This run uses the IHP SG13G2 PDK with a modified .lib file. The gates' delay, capacitance and power values were changed, so the results differ from those of the original IHP SG13G2. The other PDK files (.lef, .gds, wire RC) are unchanged.

==> src/rtl/rr_mux_pkg.sv <==
// Shared constants, FSM state type and helpers for the round-robin mux sequencer.
package rr_mux_pkg;

  localparam int NCH   = 8;
  localparam int SEL_W = 3;

  typedef enum logic [1:0] {
    IDLE   = 2'd0,
    SETTLE = 2'd1,
    HOLD   = 2'd2
  } state_t;

  function automatic logic [NCH-1:0] lane_onehot(input logic [SEL_W-1:0] idx);
    return NCH'(1) << idx;
  endfunction

endpackage

==> src/rtl/rr_mux_sequencer_pick.sv <==
// rr_pick8: combinational round-robin pick of the first requesting lane at or after ptr.
module rr_pick8
  import rr_mux_pkg::*;
(
  input  logic [NCH-1:0]   req,
  input  logic [SEL_W-1:0] ptr,
  output logic             any,
  output logic [SEL_W-1:0] idx
);

  logic [2*NCH-1:0] dbl;
  logic [NCH-1:0]   rot;
  logic [SEL_W-1:0] off;

  // Rotating right by ptr puts lane ptr at bit 0, so the lowest set bit is the winner.
  assign dbl = {req, req};
  assign rot = NCH'(dbl >> ptr);

  always_comb begin
    off = '0;
    for (int i = NCH - 1; i >= 0; i--) begin
      if (rot[i]) off = SEL_W'(i);
    end
  end

  assign any = |req;
  assign idx = ptr + off;

endmodule

==> src/rtl/rr_mux_sequencer.sv <==
// Round-robin sequencer: arbitrates 8 lanes, steers the external 8:1 mux, captures its output;
// req->out_valid in 2 cycles, holds word until out_ready. Optional xfer_cnt via RR_XFER_COUNT_EN.
module rr_mux_sequencer
  import rr_mux_pkg::*;
#(
  parameter int N = 8
) (
  input  logic             clk,
  input  logic             rst,
  input  logic [NCH-1:0]   req,
  input  logic [N-1:0]     mux_y,
  output logic [SEL_W-1:0] sel,
  output logic [NCH-1:0]   grant,
  output logic [N-1:0]     out_data,
  output logic             out_valid,
  input  logic             out_ready
`ifdef RR_XFER_COUNT_EN
  ,
  output logic [15:0]      xfer_cnt
`endif
);

  state_t           state, state_n;
  logic [SEL_W-1:0] ptr, ptr_n;
  logic [SEL_W-1:0] sel_n;
  logic [NCH-1:0]   grant_n;
  logic [N-1:0]     out_data_n;
  logic             out_valid_n;
  logic             pick_any;
  logic [SEL_W-1:0] pick_idx;

  rr_pick8 u_pick (
    .req (req),
    .ptr (ptr),
    .any (pick_any),
    .idx (pick_idx)
  );

  always_comb begin
    state_n     = state;
    ptr_n       = ptr;
    sel_n       = sel;
    grant_n     = grant;
    out_data_n  = out_data;
    out_valid_n = out_valid;
    case (state)
      IDLE: begin
        if (pick_any) begin
          sel_n   = pick_idx;
          grant_n = lane_onehot(pick_idx);
          state_n = SETTLE;
        end
      end
      // The mux has had a full cycle to follow sel, so its output is safe to capture.
      SETTLE: begin
        out_data_n  = mux_y;
        out_valid_n = 1'b1;
        state_n     = HOLD;
      end
      HOLD: begin
        if (out_ready) begin
          out_valid_n = 1'b0;
          grant_n     = '0;
          ptr_n       = sel + SEL_W'(1);
          state_n     = IDLE;
        end
      end
      default: state_n = IDLE;
    endcase
  end

  always_ff @(posedge clk) begin
    if (rst) begin
      state     <= IDLE;
      ptr       <= '0;
      sel       <= '0;
      grant     <= '0;
      out_data  <= '0;
      out_valid <= 1'b0;
    end else begin
      state     <= state_n;
      ptr       <= ptr_n;
      sel       <= sel_n;
      grant     <= grant_n;
      out_data  <= out_data_n;
      out_valid <= out_valid_n;
    end
  end

`ifdef RR_XFER_COUNT_EN
  logic        done;
  logic [15:0] cnt;

  assign done = (state == HOLD) && out_ready;

  always_ff @(posedge clk) begin
    if (rst)       cnt <= '0;
    else if (done) cnt <= cnt + 16'd1;
  end

  assign xfer_cnt = cnt;
`endif

endmodule
==> config.mk <==
export PLATFORM = ihp-sg13g2
export DESIGN_NAME = rr_mux_sequencer
export DESIGN_NICKNAME = d
export VERILOG_FILES = /design/src/rtl/rr_mux_pkg.sv /design/src/rtl/rr_mux_sequencer_pick.sv /design/src/rtl/rr_mux_sequencer.sv
export SDC_FILE = /design/constraint.sdc
export NUM_CORES = 1
export LEC_CHECK = 0
export ABC_AREA = 1
export BUFFER_PORTS_ARGS = -buffer_cell sg13g2_buf_2
export CAP_MARGIN = 20
export CORE_MARGIN = 22
export CORE_UTILIZATION = 30
export CTS_CLUSTER_SIZE = 8
export DETAILED_ROUTE_END_ITERATION = 10
export GPL_TIMING_DRIVEN = 0
export HOLD_SLACK_MARGIN = 0.12
export LIB_FILES = /design/modified/sg13g2_stdcell_typ_1p20V_25C.lib
export PLACE_DENSITY_LB_ADDON = 0.08
export SETUP_SLACK_MARGIN = 0.3
export SLEW_MARGIN = 20
export SYNTH_ARGS = -nofsm -noshare
export SYNTH_HDL_FRONTEND = slang
export SYNTH_SLANG_ARGS = --single-unit
==> constraint.sdc <==
create_clock -name clk -period 1 [get_ports clk]
set_input_delay 0 -clock clk [delete_from_list [all_inputs] [get_ports clk]]
set_output_delay 0 -clock clk [all_outputs]
set_load 0.02 [all_outputs]
==> ihp-sg13g2_excerpts/config.mk <==
# From ihp-sg13g2/config.mk (excerpt)
# A value set with ?= is a default, which the design's own settings replace.
export DONT_USE_CELLS += \
sg13g2_lgcp_1 \
sg13g2_sighold \
sg13g2_slgcp_1 \
sg13g2_dfrbp_2
export IO_PLACER_V ?= Metal2
export IO_PLACER_H ?= Metal3
export MIN_ROUTING_LAYER    ?= Metal2
export MAX_ROUTING_LAYER    ?= Metal5
==> ihp-sg13g2_excerpts/tech.lef <==
# From ihp-sg13g2/lef/sg13g2_tech.lef (excerpt)
LAYER Metal1
  TYPE ROUTING ;
  DIRECTION HORIZONTAL ;
  PITCH 0.42 ;
  WIDTH 0.16 ;
END Metal1
LAYER Metal2
  TYPE ROUTING ;
  DIRECTION VERTICAL ;
  PITCH 0.48 ;
  WIDTH 0.20 ;
END Metal2
LAYER Metal3
  TYPE ROUTING ;
  DIRECTION HORIZONTAL ;
  PITCH 0.42 ;
  WIDTH 0.20 ;
END Metal3
LAYER Metal4
  TYPE ROUTING ;
  DIRECTION VERTICAL ;
  PITCH 0.48 ;
  WIDTH 0.20 ;
END Metal4
LAYER Metal5
  TYPE ROUTING ;
  DIRECTION HORIZONTAL ;
  PITCH 0.42 ;
  WIDTH 0.20 ;
END Metal5
# From ihp-sg13g2/lef/sg13g2_stdcell.lef (excerpt)
SITE CoreSite
  CLASS CORE ;
  SIZE 0.48 BY 3.78 ;
END CoreSite
==> ihp-sg13g2_excerpts/setRC.tcl <==
# From ihp-sg13g2/setRC.tcl (excerpt)
# Resistance in kohm and capacitance in pF, per um of wire. Final timing uses extracted values instead.
set_layer_rc -layer Metal2 -resistance 2.53519E-03 -capacitance 1.69121E-04
set_layer_rc -layer Metal3 -resistance 1.54329E-03 -capacitance 1.82832E-04
set_layer_rc -layer Metal4 -resistance 6.31424E-04 -capacitance 1.66454E-04
set_layer_rc -layer Metal5 -resistance 6.84051E-04 -capacitance 8.57431E-05
set_wire_rc -signal -resistance 2.07259E-03 -capacitance 1.73072E-04
set_wire_rc -clock -resistance 2.48603E-03 -capacitance 1.44812E-04
==> ihp-sg13g2_excerpts/modified/cells.lib <==
/* modified .lib: these are not the original PDK's values */
/* Excerpt of the modified library that the flow read. It holds, for a selection of cell families,
   the type with the most total area after synthesis. Some cells of the worst setup path after
   layout are included. Delay tables are given for some arcs of that path, cut to the rows and
   columns near its slews and loads. Of an arc's conditions, only those that set its delay on the
   path are kept. Further tables are examples, with their first few index points only. Other cells,
   attributes and tables are omitted. */
/* /design/modified/sg13g2_stdcell_typ_1p20V_25C.lib (modified) */
library (sg13g2_stdcell_typ_1p20V_25C) {
  delay_model : table_lookup;
  capacitive_load_unit (1,pf);
  leakage_power_unit : "1pW";
  time_unit : "1ns";
  voltage_unit : "1V";
  input_threshold_pct_fall : 50;
  input_threshold_pct_rise : 50;
  nom_voltage : 1.2;
  output_threshold_pct_fall : 50;
  output_threshold_pct_rise : 50;
  slew_lower_threshold_pct_fall : 20;
  slew_lower_threshold_pct_rise : 20;
  slew_upper_threshold_pct_fall : 80;
  slew_upper_threshold_pct_rise : 80;
  power_lut_template (POWER_7x7ds1) {
    variable_1 : input_transition_time;
    variable_2 : total_output_net_capacitance;
  }
  lu_table_template (TIMING_DELAY_7x7ds1) {
    variable_1 : input_net_transition;
    variable_2 : total_output_net_capacitance;
  }
  power_lut_template (passive_POWER_7x1ds1) {
    variable_1 : input_transition_time;
  }
  cell (sg13g2_a21oi_1) {
    area : 9.072;
    cell_leakage_power : 61.8176;
    pin (Y) {
      direction : "output";
      function : "!((A1*A2)+B1)";
      timing () {
        related_pin : "A1";
        timing_sense : negative_unate;
        timing_type : combinational;
        cell_rise (TIMING_DELAY_7x7ds1) {
          index_1 ("0.0186, 0.0966, 0.174");
          index_2 ("0.001, 0.0234, 0.039");
          values ( \
            "0.032368, 0.123305, 0.185428", \
            "0.050127, 0.145702, 0.208117", \
            "0.0598483, 0.164532, 0.227741" \
          );
        }
      }
    }
    pin (A1) {
      direction : "input";
      capacitance : 0.00277281;
      rise_capacitance : 0.00274705;
      fall_capacitance : 0.00279857;
    }
    pin (A2) {
      direction : "input";
      capacitance : 0.00280553;
      rise_capacitance : 0.00284815;
      fall_capacitance : 0.00276291;
    }
    pin (B1) {
      direction : "input";
      capacitance : 0.00264803;
      rise_capacitance : 0.0027129;
      fall_capacitance : 0.00258317;
    }
  }
  cell (sg13g2_and2_1) {
    area : 9.072;
    cell_leakage_power : 77.0616;
    pin (X) {
      direction : "output";
      function : "(A*B)";
      timing () {
        related_pin : "A";
        timing_sense : positive_unate;
        timing_type : combinational;
        cell_rise (TIMING_DELAY_7x7ds1) {
          index_1 ("0.0186, 0.0966");
          index_2 ("0.001, 0.0234");
          values ( \
            "0.0470712, 0.0959082", \
            "0.0699259, 0.119454" \
          );
        }
      }
    }
    pin (A) {
      direction : "input";
      capacitance : 0.00172894;
      rise_capacitance : 0.00173017;
      fall_capacitance : 0.0017277;
    }
    pin (B) {
      direction : "input";
      capacitance : 0.00172456;
      rise_capacitance : 0.00176086;
      fall_capacitance : 0.00168826;
    }
  }
  cell (sg13g2_buf_8) {
    area : 23.5872;
    cell_leakage_power : 505.664;
    pin (X) {
      direction : "output";
      function : "A";
      timing () {
        related_pin : "A";
        timing_sense : positive_unate;
        timing_type : combinational;
        cell_rise (TIMING_DELAY_7x7ds1) {
          index_1 ("0.0186, 0.0966");
          index_2 ("0.001, 0.1872, 0.312");
          values ( \
            "0.0351984, 0.0810879, 0.108724", \
            "0.0590175, 0.105648, 0.13319" \
          );
        }
      }
    }
    pin (A) {
      direction : "input";
      capacitance : 0.00830881;
      rise_capacitance : 0.00844758;
      fall_capacitance : 0.00817004;
    }
  }
  cell (sg13g2_dfrbpq_1) {
    area : 48.9888;
    cell_leakage_power : 224.627;
    pin (Q) {
      direction : "output";
      function : "IQ";
    }
    pin (CLK) {
      direction : "input";
      capacitance : 0.00235423;
      rise_capacitance : 0.00252395;
      fall_capacitance : 0.00215622;
      internal_power () {
        rise_power (passive_POWER_7x1ds1) {
          index_1 ("0.0186, 0.0966, 0.174");
          values ( \
            "0.0151341, 0.0146049, 0.0146411" \
          );
        }
      }
    }
    pin (D) {
      direction : "input";
      capacitance : 0.00120668;
      rise_capacitance : 0.0011981;
      fall_capacitance : 0.00121526;
    }
    pin (RESET_B) {
      direction : "input";
      capacitance : 0.00432366;
      rise_capacitance : 0.0043321;
      fall_capacitance : 0.00431662;
    }
    ff (IQ,IQN) {
      clear : "RESET_B'";
      clocked_on : "CLK";
      next_state : "D";
    }
  }
  cell (sg13g2_dfrbpq_2) {
    area : 50.8032;
    pin (Q) {
      direction : "output";
      function : "IQ";
      timing () {
        related_pin : "CLK";
        timing_sense : non_unate;
        timing_type : rising_edge;
        cell_rise (TIMING_DELAY_7x7ds1) {
          index_1 ("0.0186, 0.0966, 0.174");
          index_2 ("0.001, 0.0468");
          values ( \
            "0.128959, 0.184219", \
            "0.157872, 0.213124", \
            "0.177651, 0.232891" \
          );
        }
      }
    }
    pin (CLK) {
      direction : "input";
      capacitance : 0.0023622;
      rise_capacitance : 0.00253221;
      fall_capacitance : 0.00216385;
    }
    pin (D) {
      direction : "input";
      capacitance : 0.00120979;
      rise_capacitance : 0.00120133;
      fall_capacitance : 0.00121825;
    }
    pin (RESET_B) {
      direction : "input";
      capacitance : 0.00436111;
      rise_capacitance : 0.00436992;
      fall_capacitance : 0.00435378;
    }
    ff (IQ,IQN) {
      clear : "RESET_B'";
      clocked_on : "CLK";
      next_state : "D";
    }
  }
  cell (sg13g2_inv_1) {
    area : 5.4432;
    cell_leakage_power : 45.3623;
    pin (Y) {
      direction : "output";
      function : "!(A)";
      timing () {
        related_pin : "A";
        timing_sense : negative_unate;
        timing_type : combinational;
        cell_rise (TIMING_DELAY_7x7ds1) {
          index_1 ("0.0186, 0.0966");
          index_2 ("0.001, 0.0234, 0.039");
          values ( \
            "0.0115162, 0.0475423, 0.0717567", \
            "0.0223067, 0.0713322, 0.0965115" \
          );
        }
      }
    }
    pin (A) {
      direction : "input";
      capacitance : 0.00298215;
      rise_capacitance : 0.00303597;
      fall_capacitance : 0.00292834;
    }
  }
  cell (sg13g2_mux2_1) {
    area : 18.144;
    cell_leakage_power : 177.364;
    pin (X) {
      direction : "output";
      function : "(!S*A0)+(S*A1)";
      timing () {
        related_pin : "A0";
        timing_sense : positive_unate;
        timing_type : combinational;
        cell_fall (TIMING_DELAY_7x7ds1) {
          index_1 ("0.0186, 0.0966, 0.174");
          index_2 ("0.001, 0.0234, 0.039");
          values ( \
            "0.0602549, 0.106402, 0.129638", \
            "0.0798455, 0.126668, 0.15002", \
            "0.094687, 0.142916, 0.166452" \
          );
        }
      }
    }
    pin (A0) {
      direction : "input";
      capacitance : 0.00286397;
      rise_capacitance : 0.0029077;
      fall_capacitance : 0.00282022;
    }
    pin (A1) {
      direction : "input";
      capacitance : 0.00297115;
      rise_capacitance : 0.00301471;
      fall_capacitance : 0.00292759;
    }
    pin (S) {
      direction : "input";
      capacitance : 0.00520182;
      rise_capacitance : 0.00524949;
      fall_capacitance : 0.00515415;
    }
  }
  cell (sg13g2_nand2_1) {
    area : 7.2576;
    cell_leakage_power : 45.4975;
    pin (Y) {
      direction : "output";
      function : "!(A*B)";
      internal_power () {
        related_pin : "B";
        rise_power (POWER_7x7ds1) {
          index_1 ("0.0186, 0.0966, 0.174");
          index_2 ("0.001, 0.0234, 0.039");
          values ( \
            "0.00195651, 0.00210449, 0.00207974", \
            "0.0018035, 0.00196796, 0.00197317", \
            "0.00192019, 0.0019061, 0.00194332" \
          );
        }
      }
    }
    pin (A) {
      direction : "input";
      capacitance : 0.00265506;
      rise_capacitance : 0.00269343;
      fall_capacitance : 0.00261668;
    }
    pin (B) {
      direction : "input";
      capacitance : 0.00273987;
      rise_capacitance : 0.00284835;
      fall_capacitance : 0.00263138;
    }
  }
  cell (sg13g2_nand3_1) {
    area : 9.072;
    pin (Y) {
      direction : "output";
      function : "!(A*B*C)";
      timing () {
        related_pin : "A";
        timing_sense : negative_unate;
        timing_type : combinational;
        cell_fall (TIMING_DELAY_7x7ds1) {
          index_1 ("0.0186, 0.0966, 0.174");
          index_2 ("0.001, 0.0234");
          values ( \
            "0.0298721, 0.122565", \
            "0.047206, 0.147615", \
            "0.0582306, 0.171584" \
          );
        }
      }
    }
    pin (A) {
      direction : "input";
      capacitance : 0.00264939;
      rise_capacitance : 0.00268248;
      fall_capacitance : 0.0026163;
    }
    pin (B) {
      direction : "input";
      capacitance : 0.00276873;
      rise_capacitance : 0.00286572;
      fall_capacitance : 0.00267174;
    }
    pin (C) {
      direction : "input";
      capacitance : 0.00274084;
      rise_capacitance : 0.00285223;
      fall_capacitance : 0.00262944;
    }
  }
  cell (sg13g2_nor2_1) {
    area : 7.2576;
    cell_leakage_power : 77.1189;
    pin (Y) {
      direction : "output";
      function : "!(A+B)";
      timing () {
        related_pin : "B";
        timing_sense : negative_unate;
        timing_type : combinational;
        cell_rise (TIMING_DELAY_7x7ds1) {
          index_1 ("0.0186, 0.0966, 0.174");
          index_2 ("0.001, 0.0234, 0.039");
          values ( \
            "0.0209118, 0.0990516, 0.152206", \
            "0.0344078, 0.119881, 0.173095", \
            "0.0416978, 0.139505, 0.193478" \
          );
        }
      }
      internal_power () {
        related_pin : "B";
        rise_power (POWER_7x7ds1) {
          index_1 ("0.0186, 0.0966");
          index_2 ("0.001, 0.0234");
          values ( \
            "0.0023832, 0.00282896", \
            "0.0022942, 0.00255872" \
          );
        }
      }
    }
    pin (A) {
      direction : "input";
      capacitance : 0.0022197;
      rise_capacitance : 0.00219889;
      fall_capacitance : 0.0022405;
    }
    pin (B) {
      direction : "input";
      capacitance : 0.00213091;
      rise_capacitance : 0.00218472;
      fall_capacitance : 0.0020771;
    }
  }
  cell (sg13g2_o21ai_1) {
    area : 9.072;
    cell_leakage_power : 117.775;
    pin (Y) {
      direction : "output";
      function : "!((A1+A2)*B1)";
      timing () {
        related_pin : "A1";
        timing_sense : negative_unate;
        timing_type : combinational;
        cell_rise (TIMING_DELAY_7x7ds1) {
          index_1 ("0.0186, 0.0966, 0.174");
          index_2 ("0.001, 0.0234");
          values ( \
            "0.0487943, 0.163248", \
            "0.0696043, 0.186903", \
            "0.0831353, 0.207148" \
          );
        }
      }
    }
    pin (A1) {
      direction : "input";
      capacitance : 0.00249495;
      rise_capacitance : 0.00256349;
      fall_capacitance : 0.0024264;
    }
    pin (A2) {
      direction : "input";
      capacitance : 0.00247204;
      rise_capacitance : 0.00261038;
      fall_capacitance : 0.00233371;
    }
    pin (B1) {
      direction : "input";
      capacitance : 0.00237513;
      rise_capacitance : 0.00244172;
      fall_capacitance : 0.00230853;
    }
  }
  cell (sg13g2_tiehi) {
    area : 7.2576;
    cell_leakage_power : 26.7104;
    pin (L_HI) {
      direction : "output";
      function : "1";
    }
  }
  cell (sg13g2_xnor2_1) {
    area : 14.5152;
    cell_leakage_power : 140.232;
    pin (Y) {
      direction : "output";
      function : "!(A^B)";
      timing () {
        related_pin : "A";
        timing_sense : positive_unate;
        timing_type : combinational;
        when : "B";
        cell_fall (TIMING_DELAY_7x7ds1) {
          index_1 ("0.0186, 0.0966, 0.174");
          index_2 ("0.001, 0.0234, 0.039");
          values ( \
            "0.04058, 0.0957315, 0.132369", \
            "0.0608384, 0.116106, 0.152828", \
            "0.0741992, 0.129739, 0.166422" \
          );
        }
      }
    }
    pin (A) {
      direction : "input";
      capacitance : 0.00528448;
      rise_capacitance : 0.00531568;
      fall_capacitance : 0.00525328;
    }
    pin (B) {
      direction : "input";
      capacitance : 0.00478301;
      rise_capacitance : 0.00480303;
      fall_capacitance : 0.00476299;
    }
  }
}
(results with the modified .lib)
=== Use of the excerpt's cells after synthesis ===
{| class="wikitable"
|+ Instances and area
! cell !! number !! area of all instances (µm²)
|-
| dfrbpq_1 || 25 || 1224.7
|-
| nor2_1 || 50 || 362.9
|-
| nand2_1 || 12 || 87.1
|-
| mux2_1 || 4 || 72.6
|-
| xnor2_1 || 5 || 72.6
|-
| inv_1 || 12 || 65.3
|-
| a21oi_1 || 7 || 63.5
|-
| buf_8 || 2 || 47.2
|-
| o21ai_1 || 3 || 27.2
|-
| and2_1 || 1 || 9.1
|-
| nand3_1 || 1 || 9.1
|-
| tiehi || 1 || 7.3
|-
| types not in the excerpt (13) || 98 || 1065.1
|-
| all cells || 221 || 3113.5
|}

=== Cell delays on the worst setup path of the routed design ===
With extracted wires. A load is pins plus wire; the timer also models wire resistance, so a delay can differ from the table's value at that load.

* Kind: register to register
* Clock arrival at the launching flip-flop: 0.1145 ns

{| class="wikitable"
|+ Arcs
! cell !! arc !! transitions !! wire delay to the input (ns) !! slew at the input (ns) !! fanout !! output load (pF) !! arc delay (ns) !! arrival at the output (ns)
|-
| dfrbpq_2 || CLK -> Q || rise -> rise || 0.0000 || 0.0272 || 2 || 0.0121 || 0.1455 || 0.2600
|-
| buf_8 || A -> X || rise -> rise || 0.0001 || 0.0295 || 2 || 0.0330 || 0.0462 || 0.3063
|-
| inv_8 || A -> Y || rise -> fall || 0.0006 || 0.0185 || 2 || 0.0201 || 0.0121 || 0.3190
|-
| buf_16 || A -> X || fall -> fall || 0.0001 || 0.0077 || 2 || 0.0270 || 0.0394 || 0.3585
|-
| buf_16 || A -> X || fall -> fall || 0.0004 || 0.0130 || 8 || 0.0482 || 0.0432 || 0.4020
|-
| nor3_2 || C -> Y || fall -> rise || 0.0008 || 0.0153 || 2 || 0.0098 || 0.0500 || 0.4529
|-
| buf_1 || A -> X || rise -> rise || 0.0001 || 0.0550 || 1 || 0.0047 || 0.0479 || 0.5010
|-
| nor2_2 || B -> Y || rise -> fall || 0.0000 || 0.0188 || 1 || 0.0036 || 0.0136 || 0.5145
|-
| mux2_1 || A0 -> X || fall -> fall || 0.0000 || 0.0137 || 2 || 0.0101 || 0.0777 || 0.5922
|-
| nor2b_2 || B_N -> Y || fall -> fall || 0.0001 || 0.0333 || 1 || 0.0029 || 0.0469 || 0.6392
|-
| nor2b_1 || A -> Y || fall -> rise || 0.0000 || 0.0135 || 1 || 0.0047 || 0.0330 || 0.6722
|-
| nor2b_2 || A -> Y || rise -> fall || 0.0000 || 0.0330 || 2 || 0.0140 || 0.0241 || 0.6963
|-
| xnor2_1 || A -> Y || fall -> fall || 0.0002 || 0.0226 || 2 || 0.0098 || 0.0631 || 0.7596
|-
| inv_1 || A -> Y || fall -> rise || 0.0001 || 0.0430 || 2 || 0.0085 || 0.0283 || 0.7880
|-
| buf_1 || A -> X || rise -> rise || 0.0000 || 0.0254 || 1 || 0.0040 || 0.0386 || 0.8267
|-
| nand3_1 || A -> Y || rise -> fall || 0.0000 || 0.0164 || 2 || 0.0100 || 0.0667 || 0.8934
|-
| nor2_1 || B -> Y || fall -> rise || 0.0001 || 0.0819 || 1 || 0.0032 || 0.0399 || 0.9335
|-
| nor2b_1 || A -> Y || rise -> fall || 0.0000 || 0.0330 || 1 || 0.0047 || 0.0207 || 0.9542
|-
| nor2b_2 || A -> Y || fall -> rise || 0.0000 || 0.0169 || 1 || 0.0016 || 0.0188 || 0.9731
|}

* Arrival time: 0.9731 ns
* Required time: 1.0317 ns
* Setup slack: 0.0586 ns

(results with the modified .lib)
==> metrics.yaml <==
clockBufferDepth: 2
wl_per_cell_um: 19.7
cts_buffers: 5
cp_max_fo: 8
max_slew_margin_pct: 92.3
grt_pass1_vias: 1690
worstHoldPathType: "in -> reg"
antenna_found_initial: 0
hp-start: "req[5]"
rrSetupSlack_ps: 60
ys_ff_latch: 25
fp.dieH_um: 146
n_fill_cell: 643
synth-simple-area-share_pct: 47.0
synth_xor_area_share_pct: 2.33
yosys_warnings: 1
post-place-cells: 291
dp_hpwl_um: 4980
diodes: 0
dieWidth_um: 146
path_clk_slew_ps: 30
final_common_cell: "nor2_2"
fin_crit_sh_pct: 94.1
drv_slew: 0
synth-compound-area-share_pct: 3.85
synth_top_cell_by_area: "dfrbpq_1"
critical_path_class: "reg -> reg"
nets: 346
die_area_um2: 21300
grt_setup_unrepaired: "true"
finalHoldViolCount: 0
irDropWorstVdd_v: 0.00609
grt_pass1_wl_um: 10100
cts.htree.levels: 2
min_to: "sel[0]"
worst_setup_path_start_kind: "flip-flop"
syn_area_per_cell_um2: 14.1
r2r_cells: 18
fmax_mhz: 1060
post-route-min-period_ps: 941
utilization_pct: 44.3
vias: 1588
setup_ws_ps: 58.6
p_leak_nw: 187
drc: 0
synth_comb_area_leader: "simple AND/OR/NAND/NOR gates"
grt-ovfl-total: 0
drv_fanout: 0
pre_cts_ws_ps: -106
gp_congestion: 0.514
power_density_nw_per_um2: 720
num_rows: 26
cts_tree: "built"
drtIter0Drc: 82
yosys.cell_types.count: 25
routed_via_density: 4.84
worstPathArrival_ps: 970
rr_endpoint: "grant[3]"
syn2layout_area_growth_pct: 42.3
endpoint_kind: "flip-flop"
routed_wl_um: 6480
synth.yosys.seq_area_share_pct: 39.3
tightestPinTransition_ps: 193
total_power_w: 0.00319
n_tap_cell: 0
synth_top_area_share_pct: 39.3
synth_area_leaders: "dfrbpq_1, nor2_1, nor2_2"
clock_latency_ps: 120
syn_inst: 221
start_util_pct: 31.1
cp.required_ps: 1030
reg2reg_from: "ptr[1]"
status: "finished clean"
ioPinCount: 39
io_buffers: 38
drive_gt1_share_pct: 47.0
setup_viol: 0
synthMuxAreaShare_pct: 2.33
skew_ps: 2.65
design.core.area_um2: 10000
grtUsageTotal_pct: 4.25
antenna_left: 0
clock_sinks: 25
cts-root-buf: "buf_4"
stdcell_count: 328
final_cell_mix: "nor2_2, buf_2, nor2_1"
drv_cap: 0
netlist_area_um2: 3110
min_path_cells: 6
grt_start_max_net_pins: 9
first_pass_iters: 4
cells in the mapped netlist (all sizes together):
master,n
o21ai,3
and2,1
tiehi,1
xnor2,5
nor2,74
inv,14
dfrbpq,25
nor3,32
mux2,4
nor2b,28
nand2b,1
nand2,17
nor4,2
a21oi,9
nand3,1
buf,4
power breakdown:
part | switching, W | internal [W] | total [W]
clock network | 0.000210 | 0.000240 | 0.000450
registers | 0.0000293 | 0.00202 | 0.00204
logic | 0.000335 | 0.000363 | 0.000698
cells by family after synthesis:
| group | after synthesis |
|---|---|
| other | 1 |
| AOI/OAI and AO/OA | 12 |
| and+or+nand+nor | 156 |
| buffers and inverters | 18 |
| DFF | 25 |
| xor gates and xnor gates | 5 |
| muxes | 4 |
metrics by stage:
step	setup TNS [ps]	area, um2	hold slack (ps)
final	0	4430	179
after global routing	-5.17	4430	194
after CTS	0	4260	177
after detailed placement	-878	3770	110
after global placement	0	3710	107
after floorplan	0	3370	39.2
worst max-delay path, cell delays in order (launching register included):
cell	delay, ps
dfrbpq_2	150
buf_8	50
inv_8	10
buf_16	40
buf_16	40
nor3_2	50
buf_1	50
nor2_2	10
mux2_1	80
nor2b_2	50
nor2b_1	30
nor2b_2	20
xnor2_1	60
inv_1	30
buf_1	40
nand3_1	70
nor2_1	40
nor2b_1	20
nor2b_2	20
flip-flops by register name, indices dropped and copies added, names as in the netlist:
register,cells
grant,8
out_data,8
out_valid,1
ptr,3
sel,3
state,2
layout make-up:
type	instances	area, um2	share of cell area [%]
multi-input cells	177	1900	42.9
repair buffers	75	835	18.8
tie cells	25	181	4.10
flip-flops and latches	25	1230	27.7
inverters	14	96.2	2.17
clock buffers	8	99.8	2.25
plain buffers	4	90.7	2.05
metal layers:
| metal | routed length [um] | share of wire [%] | track usage [%] |
|---|---|---|---|
| Metal2 | 3770 | 58 | 11.2 |
| Metal3 | 2670 | 41 | 6.35 |
| Metal4 | 40 | 0.62 | 0 |
| Metal5 | 0 | 0 | 0 |
repair_timing:
item / CTS / global route
hold endpoints to repair: 17 / 0
hold buffers: 10 / 0
setup endpoints to repair: 11 / 11
pin swaps: 22 / 18
gates resized for setup: 23 / 22
setup buffers: 10 / 9
worst max path at each step:
stage | from | endpoint | depth (start not counted)
after floorplan | ptr[1] | grant[5] | 18
after global placement | ptr[0] | grant[5] | 16
after detailed placement | ptr[1] | grant[6] | 20
after CTS | ptr[1] | grant[4] | 18
after global routing | ptr[1] | grant[3] | 21
final | ptr[1] | grant[3] | 18
Power figures use the tool's default switching activity.
